$ cat src/rtl/bit_serializer.sv
// bit_serializer: parallel words in over valid/ready, MSB-first serial bits out.
// Define BIT_SERIALIZER_PARITY_EN to append an even-parity bit after each word.
module bit_serializer #(
    parameter int   WIDTH      = 8,
    parameter int   CNT_W      = 3,
    parameter logic IDLE_LEVEL = 1'b0
) (
    input  logic             clk,
    input  logic             rst,
    input  logic [WIDTH-1:0] data_in,
    input  logic             load_valid,
    output logic             load_ready,
    output logic             ser_out,
    output logic             ser_valid,
    output logic             word_done
);

`ifdef BIT_SERIALIZER_PARITY_EN
    typedef enum logic [1:0] {
        IDLE   = 2'd0,
        SHIFT  = 2'd1,
        PARITY = 2'd2
    } state_t;
`else
    typedef enum logic {
        IDLE  = 1'b0,
        SHIFT = 1'b1
    } state_t;
`endif

    localparam logic [CNT_W-1:0] LAST = CNT_W'(WIDTH - 1);

    state_t           state;
    logic [WIDTH-2:0] shreg;
    logic [CNT_W-1:0] cnt;
    logic             last_bit;
    logic             accept;
`ifdef BIT_SERIALIZER_PARITY_EN
    logic             par;
`endif

    assign last_bit = (state == SHIFT) && (cnt == LAST);

`ifdef BIT_SERIALIZER_PARITY_EN
    assign load_ready = (state == IDLE) || (state == PARITY);
`else
    assign load_ready = (state == IDLE) || last_bit;
`endif

    assign accept = load_valid && load_ready;

    // MSB goes straight to ser_out; shreg keeps only the bits still to come.
    always_ff @(posedge clk or negedge rst) begin
        if (!rst) begin
            state     <= IDLE;
            shreg     <= '0;
            cnt       <= '0;
            ser_out   <= IDLE_LEVEL;
            ser_valid <= 1'b0;
            word_done <= 1'b0;
`ifdef BIT_SERIALIZER_PARITY_EN
            par       <= 1'b0;
`endif
        end else begin
            word_done <= 1'b0;
            if (accept) begin
                state     <= SHIFT;
                shreg     <= data_in[WIDTH-2:0];
                cnt       <= '0;
                ser_out   <= data_in[WIDTH-1];
                ser_valid <= 1'b1;
`ifdef BIT_SERIALIZER_PARITY_EN
                par       <= ^data_in;
`else
                word_done <= (WIDTH == 1);
`endif
            end else begin
                unique case (state)
                    IDLE: begin
                        ser_out   <= IDLE_LEVEL;
                        ser_valid <= 1'b0;
                    end
                    SHIFT: begin
                        if (!last_bit) begin
                            shreg   <= shreg << 1;
                            cnt     <= cnt + 1'b1;
                            ser_out <= shreg[WIDTH-2];
`ifndef BIT_SERIALIZER_PARITY_EN
                            word_done <= (cnt == LAST - 1'b1);
`endif
                        end else begin
`ifdef BIT_SERIALIZER_PARITY_EN
                            state     <= PARITY;
                            shreg     <= shreg << 1;
                            ser_out   <= par;
                            word_done <= 1'b1;
`else
                            state     <= IDLE;
                            shreg     <= '0;
                            cnt       <= '0;
                            ser_out   <= IDLE_LEVEL;
                            ser_valid <= 1'b0;
`endif
                        end
                    end
`ifdef BIT_SERIALIZER_PARITY_EN
                    PARITY: begin
                        state     <= IDLE;
                        shreg     <= '0;
                        cnt       <= '0;
                        ser_out   <= IDLE_LEVEL;
                        ser_valid <= 1'b0;
                    end
`endif
                    default: begin
                        state     <= IDLE;
                        ser_out   <= IDLE_LEVEL;
                        ser_valid <= 1'b0;
                    end
                endcase
            end
        end
    end

    if ((1 << CNT_W) < WIDTH) begin : g_cnt_w_check
        $error("bit_serializer: CNT_W too small for WIDTH");
    end

    cnt_range_a: assert property (
        @(posedge clk) disable iff (!rst) cnt <= LAST
    ) else $error("bit_serializer: counter beyond WIDTH-1");

endmodule

$ cat config.mk
export PLATFORM = ihp-sg13g2
export DESIGN_NAME = bit_serializer
export DESIGN_NICKNAME = d
export VERILOG_FILES = /design/src/rtl/bit_serializer.sv
export SDC_FILE = /design/constraint.sdc
export NUM_CORES = 1
export LEC_CHECK = 0
export BUFFER_PORTS_ARGS = -buffer_cell sg13g2_buf_2
export CORE_AREA = 20 20 83 86
export CTS_CLUSTER_SIZE = 5
export DETAILED_ROUTE_END_ITERATION = 8
export DIE_AREA = 0 0 103 106
export HOLD_SLACK_MARGIN = 0.03
export PLACE_DENSITY_LB_ADDON = 0.12
export SLEW_MARGIN = 20
export SYNTH_ARGS = -nofsm -noshare
export SYNTH_HDL_FRONTEND = slang
export SYNTH_SLANG_ARGS = --single-unit
$ cat constraint.sdc
create_clock -name clk -period 1.38 [get_ports clk]
set_clock_uncertainty 0.05 [all_clocks]
set_input_delay 0.207 -clock clk [delete_from_list [all_inputs] [get_ports clk]]
set_output_delay 0.207 -clock clk [all_outputs]
set_load 0.02 [all_outputs]
-- Word-level counts from Yosys, hierarchy flattened
Index checks and enable logic that the tools add are counted.
- flip-flop bits (word level): 14
- bits of input ports: 11
- output and inout bits: 4
- logic and storage cells: 33
- add/subtract/negate cells: 1
- equal/unequal tests: 3
- mux-type cells: 18
- bitwise operators: 1
- reductions and logical operators: 4
- operators by type and width (cell ; count):
    $mux W7 ; 3
    $mux W1 ; 10
    $mux W3 ; 3
    $eq A3 B3 Y1 const B ; 2
    $pmux W1 S2 ; 2
    $add A3 B1 Y3 const B ; 1
    $ne A3 B1 Y1 const B ; 1
    $logic_and A1 B1 Y1 ; 2
    $reduce_bool A2 Y1 ; 1
    $logic_or A1 B1 Y1 ; 1
    $not A1 Y1 ; 1

-- Longest topological paths before layout
Gate-level depths: netlist of run 1.
- depth after elaboration: 5
- mapped depth: 4
- mapped depth without buffers: 3

-- Worst setup path after synthesis of run 1
No wires, ideal clock.
- path kind: reg-to-reg
- start: reg cnt[1]
- end: reg ser_valid
- setup time: 122 ps
- arrival time: 672 ps
- data required time: 1208 ps
- slack: 536 ps
- cell stages (with the launch flop): 5
- buffers on the path: 1
- clock period less this slack: 844 ps
- cell sequence: dfrbpq_1 nand2_2 o21ai_1 buf_4 mux2_1
- longest elaborated chain between the ends: 5
- elaborated cells between the ends (all ways): 6
- classes of those cells: 2 x eq/ne; 1 x mux; 3 x reduce/logical
- RTL lines (item ; RTL line ; source):
    from (decl) ; 35 ; logic [CNT_W-1:0] cnt;
    from (signal assigned) ; 86 ; cnt <= cnt + 1'b1;
    from (signal assigned) ; 130 ; @(posedge clk) disable iff (!rst) cnt <= LAST
    $eq A3 B3 Y1 (*) ; 42 ; assign last_bit = (state == SHIFT) && (cnt == LAST);
    $logic_and A1 B1 Y1 (*) ; 42 ;
    $logic_or A1 B1 Y1 (*) ; 47 ; assign load_ready = (state == IDLE) || last_bit;
    via load_ready ; 12 ; output logic load_ready,
    $logic_and A1 B1 Y1 (*) ; 50 ; assign accept = load_valid && load_ready;
    $ne A3 B1 Y1 (no source line) / $mux W1 (equally long branches) ; -- ;
    to (signal assigned) ; 59 ; ser_valid <= 1'b0;
    to (signal assigned) ; 71 ; ser_valid <= 1'b1;
    to (signal assigned) ; 81 ; ser_valid <= 1'b0;
    to (decl) ; 14 ; output logic ser_valid,
Mark *: on every way through the listed nets, which the timed path passes. The rest lies on a longest branch.
A chain may end at the register's enable or synchronous reset.

-- Worst setup path in the final report of run 1
- start: reg cnt[1]
- end: out load_ready
- longest elaborated chain between the ends: 3
- RTL lines (item ; RTL line):
    $eq A3 B3 Y1 ; 42
    $logic_and A1 B1 Y1 ; 42
    $logic_or A1 B1 Y1 ; 47
    to (decl) ; 12
No other way between the ends.

==> impl_summary.log, run 1 <==
[metrics] outcome: finished clean
[metrics] mean area per synthesized cell: approximately 19 um^2
[metrics] Critical Path Source Type: flip-flop
[metrics] category of the worst setup path capture point: output pin
[metrics] unique cell type count in the Yosys netlist: 18
[metrics] top flip-flop cell by instance count after synthesis: sg13g2_dfrbpq_1
[metrics] peak supply drop: between 0.006 and 0.007 V
[metrics] cts-stage hold buffer count: 0
[metrics] last weighted congestion value of the routability-driven placer: 0.4643
[metrics] most numerous cell types in the synthesized netlist: sg13g2_dfrbpq_1 (14), sg13g2_o21ai_1 (11), sg13g2_inv_1 (8), sg13g2_mux2_1 (8), sg13g2_a22oi_1 (6)
[metrics] antenna violations before repair: 0
[metrics] pins over their fanout limit: 0
[metrics] first-pass iteration count of the detailed router: 2
[metrics] number of global-route vias before repair: 503
[metrics] # diodes: 0
[metrics] min-delay worst type: primary input to flip-flop
[metrics] Slowest cell on crit path: sg13g2_dfrbpq_1
[metrics] cell type with the highest aggregate area in the netlist: sg13g2_dfrbpq_1
[metrics] Req. time, crit path: 1.12 ns
[metrics] Hold Vio Cnt, Final: 0
[metrics] fraction of layout cells with a size suffix above 1: 23.17%
[metrics] total global routing overflow: 0
[metrics] Final Core Density: 36.11%
[metrics] Max Fanout on Critical Path: 6
[metrics] half-perimeter wire length of the detailed placement result: 1.631 mm
[metrics] GRT Util Overall: 2.909%
[metrics] Setup Total Neg Slack: 0 ns
[metrics] Post-Route WL: 2.066 mm
[metrics] register clock-pin slew on the reported worst setup and hold paths: about 0.070 ns
[metrics] number of well-tap cells placed: 0
[metrics] DR vias/cell: 5.805
[metrics] num ports: 15
[metrics] global-route wire length before repair: 3.247 mm
[metrics] count of mapped cells out of synthesis: 64
[metrics] # setup viols final: 0
[metrics] Starting DRT DRC Count: 19
[metrics] number of H-tree levels: 1
[metrics] FF+latch count, synth: 14
[metrics] starting utilization of the core area: 32.21%
[metrics] Largest stage delay, worst path: ~0.26 ns
[metrics] remaining design rule violation count: 0
[metrics] critical path class: flip-flop to output pin
[metrics] floorplan die area: about 11,000 um^2
[metrics] net total in the final layout: 95
[metrics] number of nets produced by synthesis: 75
[metrics] CP bufs+invs: 1
[metrics] TritonCTS clock tree: built
[metrics] Die Width: 103 um
[metrics] Clk Latency, worst-skew pair: 0.17 ns
[metrics] highest attainable clock frequency: 0.8471 GHz
[metrics] largest net degree at the start of global routing: 9
[metrics] Max-cap violations: 0
[metrics] area added between synthesis and finish: 12.09%
[metrics] biggest area contributors in the synthesized netlist: sg13g2_dfrbpq_1 (56%), sg13g2_mux2_1 (12%), sg13g2_o21ai_1 (8.2%), sg13g2_a22oi_1 (5.4%), sg13g2_inv_1 (3.6%)
[metrics] reported leakage power: 153.1 nW
[metrics] Core Region: 3774 um^2
[metrics] unrepaired setup endpoints after global routing: false
[metrics] clock tree root driver cell: sg13g2_buf_2
[metrics] Tcrit/Tclk final: 85.55%
[metrics] slew margin rel.: 89.34%
[metrics] post-layout min period: about 1.2 ns
[metrics] post-CTS setup buffer count: 0
[metrics] Post-Synthesis Cell Area: 1216 um^2
[metrics] crit-path cells: nand2_2 -> o21ai_1 -> buf_2
[metrics] CTS Buffer Depth: 2
[metrics] cell with the most instances after synthesis: sg13g2_dfrbpq_1
[metrics] Antenna Violating Nets Remaining: 0
[metrics] fraction of post-synthesis cell area in the top cell type by area: a little under three fifths
[metrics] portion of the post-synthesis area used by sequential elements: 56.43%
[metrics] PostCTS Resize Cnt: 0
[metrics] height of the die: 106 um
[metrics] number of buffers created by CTS: 3
[metrics] row count: 16
[metrics] total number of vias: 476
[metrics] drt wl/cell: 25.20 um
[metrics] transition time at the pin with the least slew margin: between 0.2 and 0.3 ns
[metrics] arrival time at the worst endpoint: 0.92 ns
[metrics] count of pins over their slew limit: 0
[metrics] number of sinks driven by the clock tree: 14
[metrics] port buffer count: 14
[metrics] power per cell area: 907.8 nW/um^2
[metrics] cell class contributing the biggest share of worst-path delay: flip-flops
[metrics] number of filler instances in the final layout: 257
[metrics] Synth Warn #: 1
-- state kept, by name, indices dropped and copies added (netlist names) --
register	cells
state	1
word_done	1
shreg	7
cnt	3
ser_valid	1
ser_out	1
-- worst min-delay path, cell delays in order --
cell,delay (ns)
sg13g2_buf_2,0.06
sg13g2_nand2_1,0.03
sg13g2_o21ai_1,0.04
-- where the power goes --
part | switching, mW | internal [mW] | total [mW]
Clock | 0.0764 | 0.0438 | 0.120
Combinational | 0.158 | 0.145 | 0.303
Sequential | 0.0636 | 0.750 | 0.814
-- placed cells by master, fill, tap and decap left out --
cell type	n
sg13g2_a21o_1	1
sg13g2_a21oi_1	2
sg13g2_a22oi_1	6
sg13g2_and2_1	1
sg13g2_and3_1	1
sg13g2_and4_1	1
sg13g2_buf_1	3
sg13g2_buf_2	18
sg13g2_dfrbpq_1	14
sg13g2_inv_1	8
sg13g2_mux2_1	8
sg13g2_nand2_1	2
sg13g2_nand2_2	1
sg13g2_nand2b_1	1
sg13g2_nand4_1	1
sg13g2_nor2_1	1
sg13g2_nor2b_1	2
sg13g2_o21ai_1	11
-- kinds of logic (layout without fill, tap and decap cells) --
logic type | after synthesis | after routing | share of synthesized area (%)
AO/OA/AOI/OAI | 20 | 20 | 16.10
flip-flops | 14 | 14 | 56.43
AND/OR/NAND/NOR | 11 | 11 | 8.808
buffers and inverters | 11 | 29 | 6.718
multiplexers | 8 | 8 | 11.94
-- final timing paths --
kind | start | end | slack [ns] | cells past startpoint
setup reg to reg | cnt[1] | shreg[2] | 0.41 | 4
max in group asynchronous | rst | shreg[4] | 0.78 | 2
setup / recovery | cnt[1] | load_ready | 0.20 | 3
min in group asynchronous | rst | cnt[0] | 0.24 | 1
hold / removal | data_in[0] | shreg[0] | 0.15 | 3
hold reg to reg | shreg[2] | shreg[3] | 0.26 | 2
-- stage by stage --
| stage | hold slack [ns] | instance area [um^2] | std cells | total power [mW] | setup WS [ns] |
|---|---|---|---|---|---|
| 6_report | 0.1457 | 1363 | 82 | 1.237 | 0.1995 |
| 5_1_grt | 0.1268 | 1363 | 82 | 1.308 | 0.09137 |
| 4_1_cts | 0.1374 | 1363 | 82 | 1.253 | 0.1503 |
| 3_5_place_dp | 0.2389 | 1335 | 79 | 1.139 | 0.3686 |
| 3_3_place_gp | 0.2407 | 1335 | 79 | 1.140 | 0.3904 |
| 2_1_floorplan | 0.2236 | 1216 | 64 | 1.038 | 0.5362 |
-- cell type report --
class / instances / area, um^2 / area share, %
timing repair buffer: 18 / 157.9 / 11.58
sequential: 14 / 685.8 / 50.33
inverter: 8 / 43.55 / 3.196
clock buffer: 3 / 27.22 / 1.997
multi-input combinational: 39 / 448.2 / 32.89
-- layer usage --
| layer | wire length [um] | track usage (%) | vias to the layer above | part of all wire [%] |
|---|---|---|---|---|
| Metal2 | 1051 | 6.483 | 204 | 51 |
| Metal5 | 0 | 0 | - | 0 |
| Metal1 | - | - | 272 | - |
| Metal3 | 1015 | 5.300 | 0 | 49 |
| Metal4 | 0 | 0 | 0 | 0 |
Note: power is estimated with default switching activity, not from simulation.
==> run 2, diff against run 1 <==
--- a/config.mk
+++ b/config.mk
@@ -6,13 +6,14 @@
 export NUM_CORES = 1
 export LEC_CHECK = 0
 export BUFFER_PORTS_ARGS = -buffer_cell sg13g2_buf_2
-export CORE_AREA = 20 20 83 86
+export CORE_AREA = 25 25 88 91
 export CTS_CLUSTER_SIZE = 5
 export DETAILED_ROUTE_END_ITERATION = 8
-export DIE_AREA = 0 0 103 106
+export DIE_AREA = 0 0 113 116
 export HOLD_SLACK_MARGIN = 0.03
 export PLACE_DENSITY_LB_ADDON = 0.12
 export SLEW_MARGIN = 20
 export SYNTH_ARGS = -nofsm -noshare
 export SYNTH_HDL_FRONTEND = slang
 export SYNTH_SLANG_ARGS = --single-unit
+export TNS_END_PERCENT = 10
==> run 2 against run 1 <==
Die area grew 20%. Power grew 2.2%. Worst hold slack gained 0.0077 ns. Register-to-register slack gained 0.03 ns. Largest power group unchanged. Critical path type unchanged. Critical endpoint unchanged. Highest routed layer is now Metal4. First-iteration DRC count grew 68%.
==> impl_summary.log, run 2 (synthesis results as in run 1) <==
[metrics] fraction of layout cells with a size suffix above 1: 22.35%
[metrics] leading cell type in the layout, fill and taps excluded: sg13g2_buf_2
[metrics] unrepaired setup endpoints after global routing: false
[metrics] total global routing overflow: 0
[metrics] area added between synthesis and finish: 13.88%
[metrics] DR vias/cell: about 6
[metrics] category of the worst setup path capture point: output pin
[metrics] highest attainable clock frequency: 0.9171 GHz
[metrics] overall power after layout: 1.265 mW
[metrics] Clk Latency, worst-skew pair: 0.17 ns
[metrics] largest registers: shreg x7, cnt x3
[metrics] number of well-tap cells placed: 0
[metrics] TritonCTS clock tree: built
[metrics] post-layout min period: approximately 1.1 ns
[metrics] Max-cap violations: 0
[metrics] floorplan die area: ~13,000 um^2
[metrics] register clock-pin slew on the reported worst setup and hold paths: 0.08 ns
[metrics] routed wire length on Metal4: 20 um
[metrics] num ports: 15
[metrics] Starting DRT DRC Count: 32
[metrics] Tcrit/Tclk final: 79.02%
[metrics] Req. time, crit path: between 1 and 1.5 ns
[metrics] reported leakage power: 166.9 nW
[metrics] register containing the most flip-flops in the final layout: shreg
[metrics] number of sinks driven by the clock tree: 14
[metrics] Die Width: 113 um
[metrics] # setup viols final: 0
[metrics] outcome: finished clean
[metrics] total placed cells including tap cells: between 70 and 80
[metrics] number of global-route vias before repair: 586
[metrics] transition time at the pin with the least slew margin: 0.2330 ns
[metrics] height of the die: 116 um
[metrics] GRT Util Overall: roughly 2.5%
[metrics] largest net degree at the start of global routing: 9
[metrics] power per cell area: 913.6 nW/um^2
[metrics] slew margin rel.: 90.71%
[metrics] pins over their fanout limit: 0
[metrics] cts-stage hold buffer count: 0
[metrics] count of pins over their slew limit: 0
[metrics] Max Fanout on Critical Path: 6
[metrics] starting utilization of the core area: 30.32%
[metrics] Hold Vio Cnt, Final: 0
[metrics] antenna violations before repair: 0
[metrics] half-perimeter wire length of the detailed placement result: 1.718 mm
[metrics] Metal2 Routed Length: 1.076 mm
[metrics] Setup crit end: load_ready
[metrics] number of filler instances in the final layout: roughly 270
[metrics] R2R Path Start: cnt[1]
[metrics] most used cells in the layout excluding fill and tap cells: sg13g2_buf_2 (18), sg13g2_dfrbpq_1 (14), sg13g2_o21ai_1 (11)
[metrics] peak supply drop: 0.002823 V
[metrics] port buffer count: 14
[metrics] last weighted congestion value of the routability-driven placer: 0.4838
[metrics] CTS Buffer Depth: 2
[metrics] Critical Path Source Type: flip-flop
[metrics] Core Region: between 4000 and 5000 um^2
[metrics] critical path class: flip-flop to output pin
[metrics] net total in the final layout: 98
[metrics] row count: 17
[metrics] Antenna Violating Nets Remaining: 0
[metrics] FF-to-FF End: ser_out
[metrics] start point of the worst hold path: data_in[0]
[metrics] number of H-tree levels: 1
[metrics] global-route wire length before repair: 3.614 mm
[metrics] final cell count without fillers: 85
[metrics] Final Core Density: 34.52%
[metrics] launching instance or port of the critical path: cnt[1]
[metrics] total number of vias: 507
[metrics] uppermost routed layer: Metal4
[metrics] worst-case reg-to-reg path depth: 5
[metrics] remaining design rule violation count: 0
[metrics] number of buffers created by CTS: 3
[metrics] clock tree root driver cell: sg13g2_buf_2
[metrics] drt wl/cell: 26.13 um
[metrics] Metal3 Routed Length: about 1.1 mm
[metrics] worst setup timing slack at the placement stage: 0.2852 ns
[metrics] first-pass iteration count of the detailed router: 4
[metrics] min-delay worst type: primary input to flip-flop
[metrics] # diodes: 0
[metrics] Post-Route WL: 2.221 mm
[metrics] worst path setup slack after routing: 0.2896 ns
[metrics] cell depth of the worst min-delay path: 3
[metrics] number of flip-flops under the largest register name: 7
[metrics] arrival time at the worst endpoint: 0.83 ns
[metrics] R2R Setup Slk: 0.44 ns
[metrics] Setup Total Neg Slack: 0 ns
-- run 2: layout make-up --
cell class	instances	area, um^2	share of cell area, %
repair buffers	21	179.6	12.98
inverters	8	43.55	3.145
multi-input cells	39	448.2	32.37
flip-flops and latches	14	685.8	49.54
clock buffers	3	27.22	1.966
-- run 2: worst min path at each step --
stage / endpoint
floorplan: word_done
CTS: shreg[0]
detailed placement: shreg[2]
global route: shreg[0]
global placement: shreg[5]
finish: shreg[0]
-- run 2: timing repair --
| action | in CTS | in global routing |
|---|---|---|
| gates resized for setup | 0 | 0 |
| setup buffers | 0 | 4 |
| setup endpoints to repair | 0 | 1 |
-- run 2: metal layers --
metal,vias to the layer above,GRT usage (%)
Metal1,276,-
Metal2,229,5.661
Metal3,2,4.563
Metal4,0,0
Metal5,-,0
-- run 2: report_power, final --
group,switching (mW),internal (mW),total [mW]
clock network,0.0805,0.0439,0.125
registers,0.0667,0.750,0.816
logic,0.165,0.158,0.324
-- run 2: worst max-delay path: stages, from the launching register on --
cell and delay, ns:
sg13g2_dfrbpq_1 0.26, sg13g2_nand2_2 0.08, sg13g2_o21ai_1 0.09, sg13g2_buf_2 0.12
sg13g2_buf_2 0.11
-- run 2: per-stage QoR --
step | instance area, um^2 | hold slack, ns
4_1_cts | 1354 | 0.1451
2_1_floorplan | 1216 | 0.2236
6_report | 1384 | 0.1534
3_5_place_dp | 1326 | 0.2446
5_1_grt | 1384 | 0.1340
3_3_place_gp | 1326 | 0.2369
==> run 3, diff against run 2 <==
==> constraint.sdc (replaced) <==
create_clock -name clk -period 0.9 [get_ports clk]
set_clock_uncertainty 0.05 [all_clocks]
set_input_delay 0.135 -clock clk [delete_from_list [all_inputs] [get_ports clk]]
set_output_delay 0.135 -clock clk [all_outputs]
set_load 0.02 [all_outputs]
==> run 3 against run 2 <==
Sequential share of layout area down 2.6 points. Combinational power up 94%. The run now ends with setup timing unresolved. Setup slack worse by 0.36 ns. Via count up 8.5%. Worst hold slack worse by 0.082 ns. Routed wire length up 7.5%. Die area unchanged.
==> impl_summary.log, run 3 (synthesis results as in run 1) <==
[metrics] outcome: finished with violations
[metrics] violated checks: setup timing
[metrics] Core Region: 4010 um^2
[metrics] unrepaired setup endpoints after global routing: true
[metrics] half-perimeter wire length of the detailed placement result: 1.721 mm
[metrics] Tcrit/Tclk final: 107.4%
[metrics] worst path setup slack after routing: -0.06638 ns
[metrics] height of the die: 116 um
[metrics] Post-Route WL: 2.387 mm
[metrics] cell class contributing the biggest share of worst-path delay: buffers and inverters
[metrics] critical path class: flip-flop to output pin
[metrics] Metal2 Routed Length: 1.226 mm
[metrics] Hold Vio Cnt, Final: 0
[metrics] final cell count without fillers: 91
[metrics] number of H-tree levels: 1
[metrics] total placed cells including tap cells: 82
[metrics] clock tree root driver cell: sg13g2_buf_2
[metrics] Max Fanout on Critical Path: 2
[metrics] post-layout min period: 0.9664 ns
[metrics] row count: 17
[metrics] uppermost routed layer: Metal4
[metrics] Placement Cell Area: between 1000 and 1500 um^2
[metrics] count of pins over their slew limit: 0
[metrics] number of flip-flops under the largest register name: 7
[metrics] # setup viols final: 9
[metrics] transition time at the pin with the least slew margin: 0.1337 ns
[metrics] remaining design rule violation count: 0
[metrics] net total in the final layout: 104
[metrics] number of buffers created by CTS: 3
[metrics] antenna violations before repair: 0
[metrics] most used cells in the layout excluding fill and tap cells: sg13g2_buf_2 (20), sg13g2_o21ai_1 (11), sg13g2_dfrbpq_1 (10)
[metrics] min-delay worst type: primary input to flip-flop
[metrics] largest net degree at the start of global routing: 9
[metrics] Antenna Violating Nets Remaining: 0
[metrics] drt wl/cell: 26.23 um
[metrics] register containing the most flip-flops in the final layout: shreg
[metrics] final standard cell area without fillers: roughly 1500 um^2
[metrics] largest registers: shreg x7, cnt x3
[metrics] CTS Buffer Depth: 2
[metrics] number of sinks driven by the clock tree: 14
[metrics] reported leakage power: 163.8 nW
[metrics] category of the worst setup path capture point: output pin
[metrics] Critical Path Source Type: flip-flop
[metrics] Slowest cell on crit path: sg13g2_dfrbpq_2
[metrics] Largest stage delay, worst path: between 0.2 and 0.25 ns
[metrics] fraction of layout cells with a size suffix above 1: 31.87%
[metrics] first-pass iteration count of the detailed router: 4
[metrics] peak supply drop: 0.009140 V
[metrics] crit-path cells: nand2_2 -> o21ai_1 -> buf_2 -> buf_8
[metrics] floorplan die area: 13,110 um^2
[metrics] port buffer count: 14
[metrics] overall power after layout: between 2 and 2.5 mW
[metrics] leading cell type in the layout, fill and taps excluded: sg13g2_buf_2
[metrics] pins over their fanout limit: 0
[metrics] Req. time, crit path: 0.71 ns
[metrics] routed wire length on Metal4: about 3 um
[metrics] highest attainable clock frequency: 1.035 GHz
[metrics] total global routing overflow: 0
[metrics] cts-stage hold buffer count: 0
[metrics] TritonCTS clock tree: built
[metrics] worst setup timing slack at the placement stage: 0.01480 ns
[metrics] CP bufs+invs: 2
[metrics] Final Core Density: between 30% and 40%
[metrics] register clock-pin slew on the reported worst setup and hold paths: around 0.08 ns
[metrics] global-route wire length before repair: 3.700 mm
[metrics] Metal3 Routed Length: between 1 and 1.5 mm
[metrics] arrival time at the worst endpoint: 0.78 ns
[metrics] number of well-tap cells placed: 0
[metrics] Starting DRT DRC Count: 18
[metrics] GRT Util Overall: between 2 and 3%
[metrics] number of global-route vias before repair: roughly 580
[metrics] DR vias/cell: 6.044
[metrics] area added between synthesis and finish: 21.34%
[metrics] # diodes: 0
[metrics] power per cell area: 1398 nW/um^2
[metrics] Max-cap violations: 0
[metrics] total number of vias: 550
[metrics] Clk Latency, worst-skew pair: between 0.15 and 0.2 ns
[metrics] num ports: 15
[metrics] last weighted congestion value of the routability-driven placer: 0.4824
[metrics] starting utilization of the core area: 30.32%
[metrics] slew margin rel.: 94.67%
[metrics] Die Width: 113 um
## run 3: final timing paths
path	start	to	slack (ns)	depth (start not counted)
worst max-delay path	cnt[0]	load_ready	-0.07	4
worst min-delay path	data_in[0]	shreg[0]	0.07	3
worst max register to register	cnt[0]	ser_out	-0.06	6
worst min register to register	shreg[4]	shreg[5]	0.26	2
max in group asynchronous	rst	shreg[3]	0.51	2
min in group asynchronous	rst	cnt[2]	0.16	1
## run 3: power by group
group	switching, mW	total [mW]	internal, mW
registers	0.0766	1.24	1.16
logic	0.318	0.630	0.312
clock network	0.124	0.191	0.0674
total	0.518	2.06	1.54
## run 3: worst register-to-register path, stage by stage (launching register included)
cell and delay [ns]:
sg13g2_dfrbpq_2 0.21, sg13g2_nand2_2 0.06, sg13g2_o21ai_1 0.13, sg13g2_buf_1 0.10, sg13g2_buf_1 0.07, sg13g2_buf_2 0.09
sg13g2_mux2_1 0.15
## run 3: routing by layer
| metal | track usage (%) | vias to the layer above |
|---|---|---|
| Metal4 | 0 | 0 |
| Metal5 | 0 | - |
| Metal1 | - | 289 |
| Metal3 | 4.871 | 2 |
| Metal2 | 5.767 | 259 |
## run 3: layout make-up
class                   instances  area, um^2
inverters                       8       45.36
clock buffers                   3       27.22
multi-input cells              39       450.0
fillers                       269        2535
flip-flops and latches         14       693.1
repair buffers                 27       259.5
## run 3: per-stage QoR
stage / setup TNS (ns) / hold WS (ns)
final: -0.2905 / 0.07163
after global placement: 0 / 0.2316
after global routing: -0.8658 / 0.05416
after CTS: -0.2432 / 0.06053
after floorplan: 0 / 0.1806
after detailed placement: 0 / 0.2423
## run 3: repair_timing
action / 4_1_cts / 5_1_grt
gates resized for setup: 5 / 3
setup buffers: 5 / 1
setup endpoints to repair: 3 / 11
pin swaps: 2 / 4
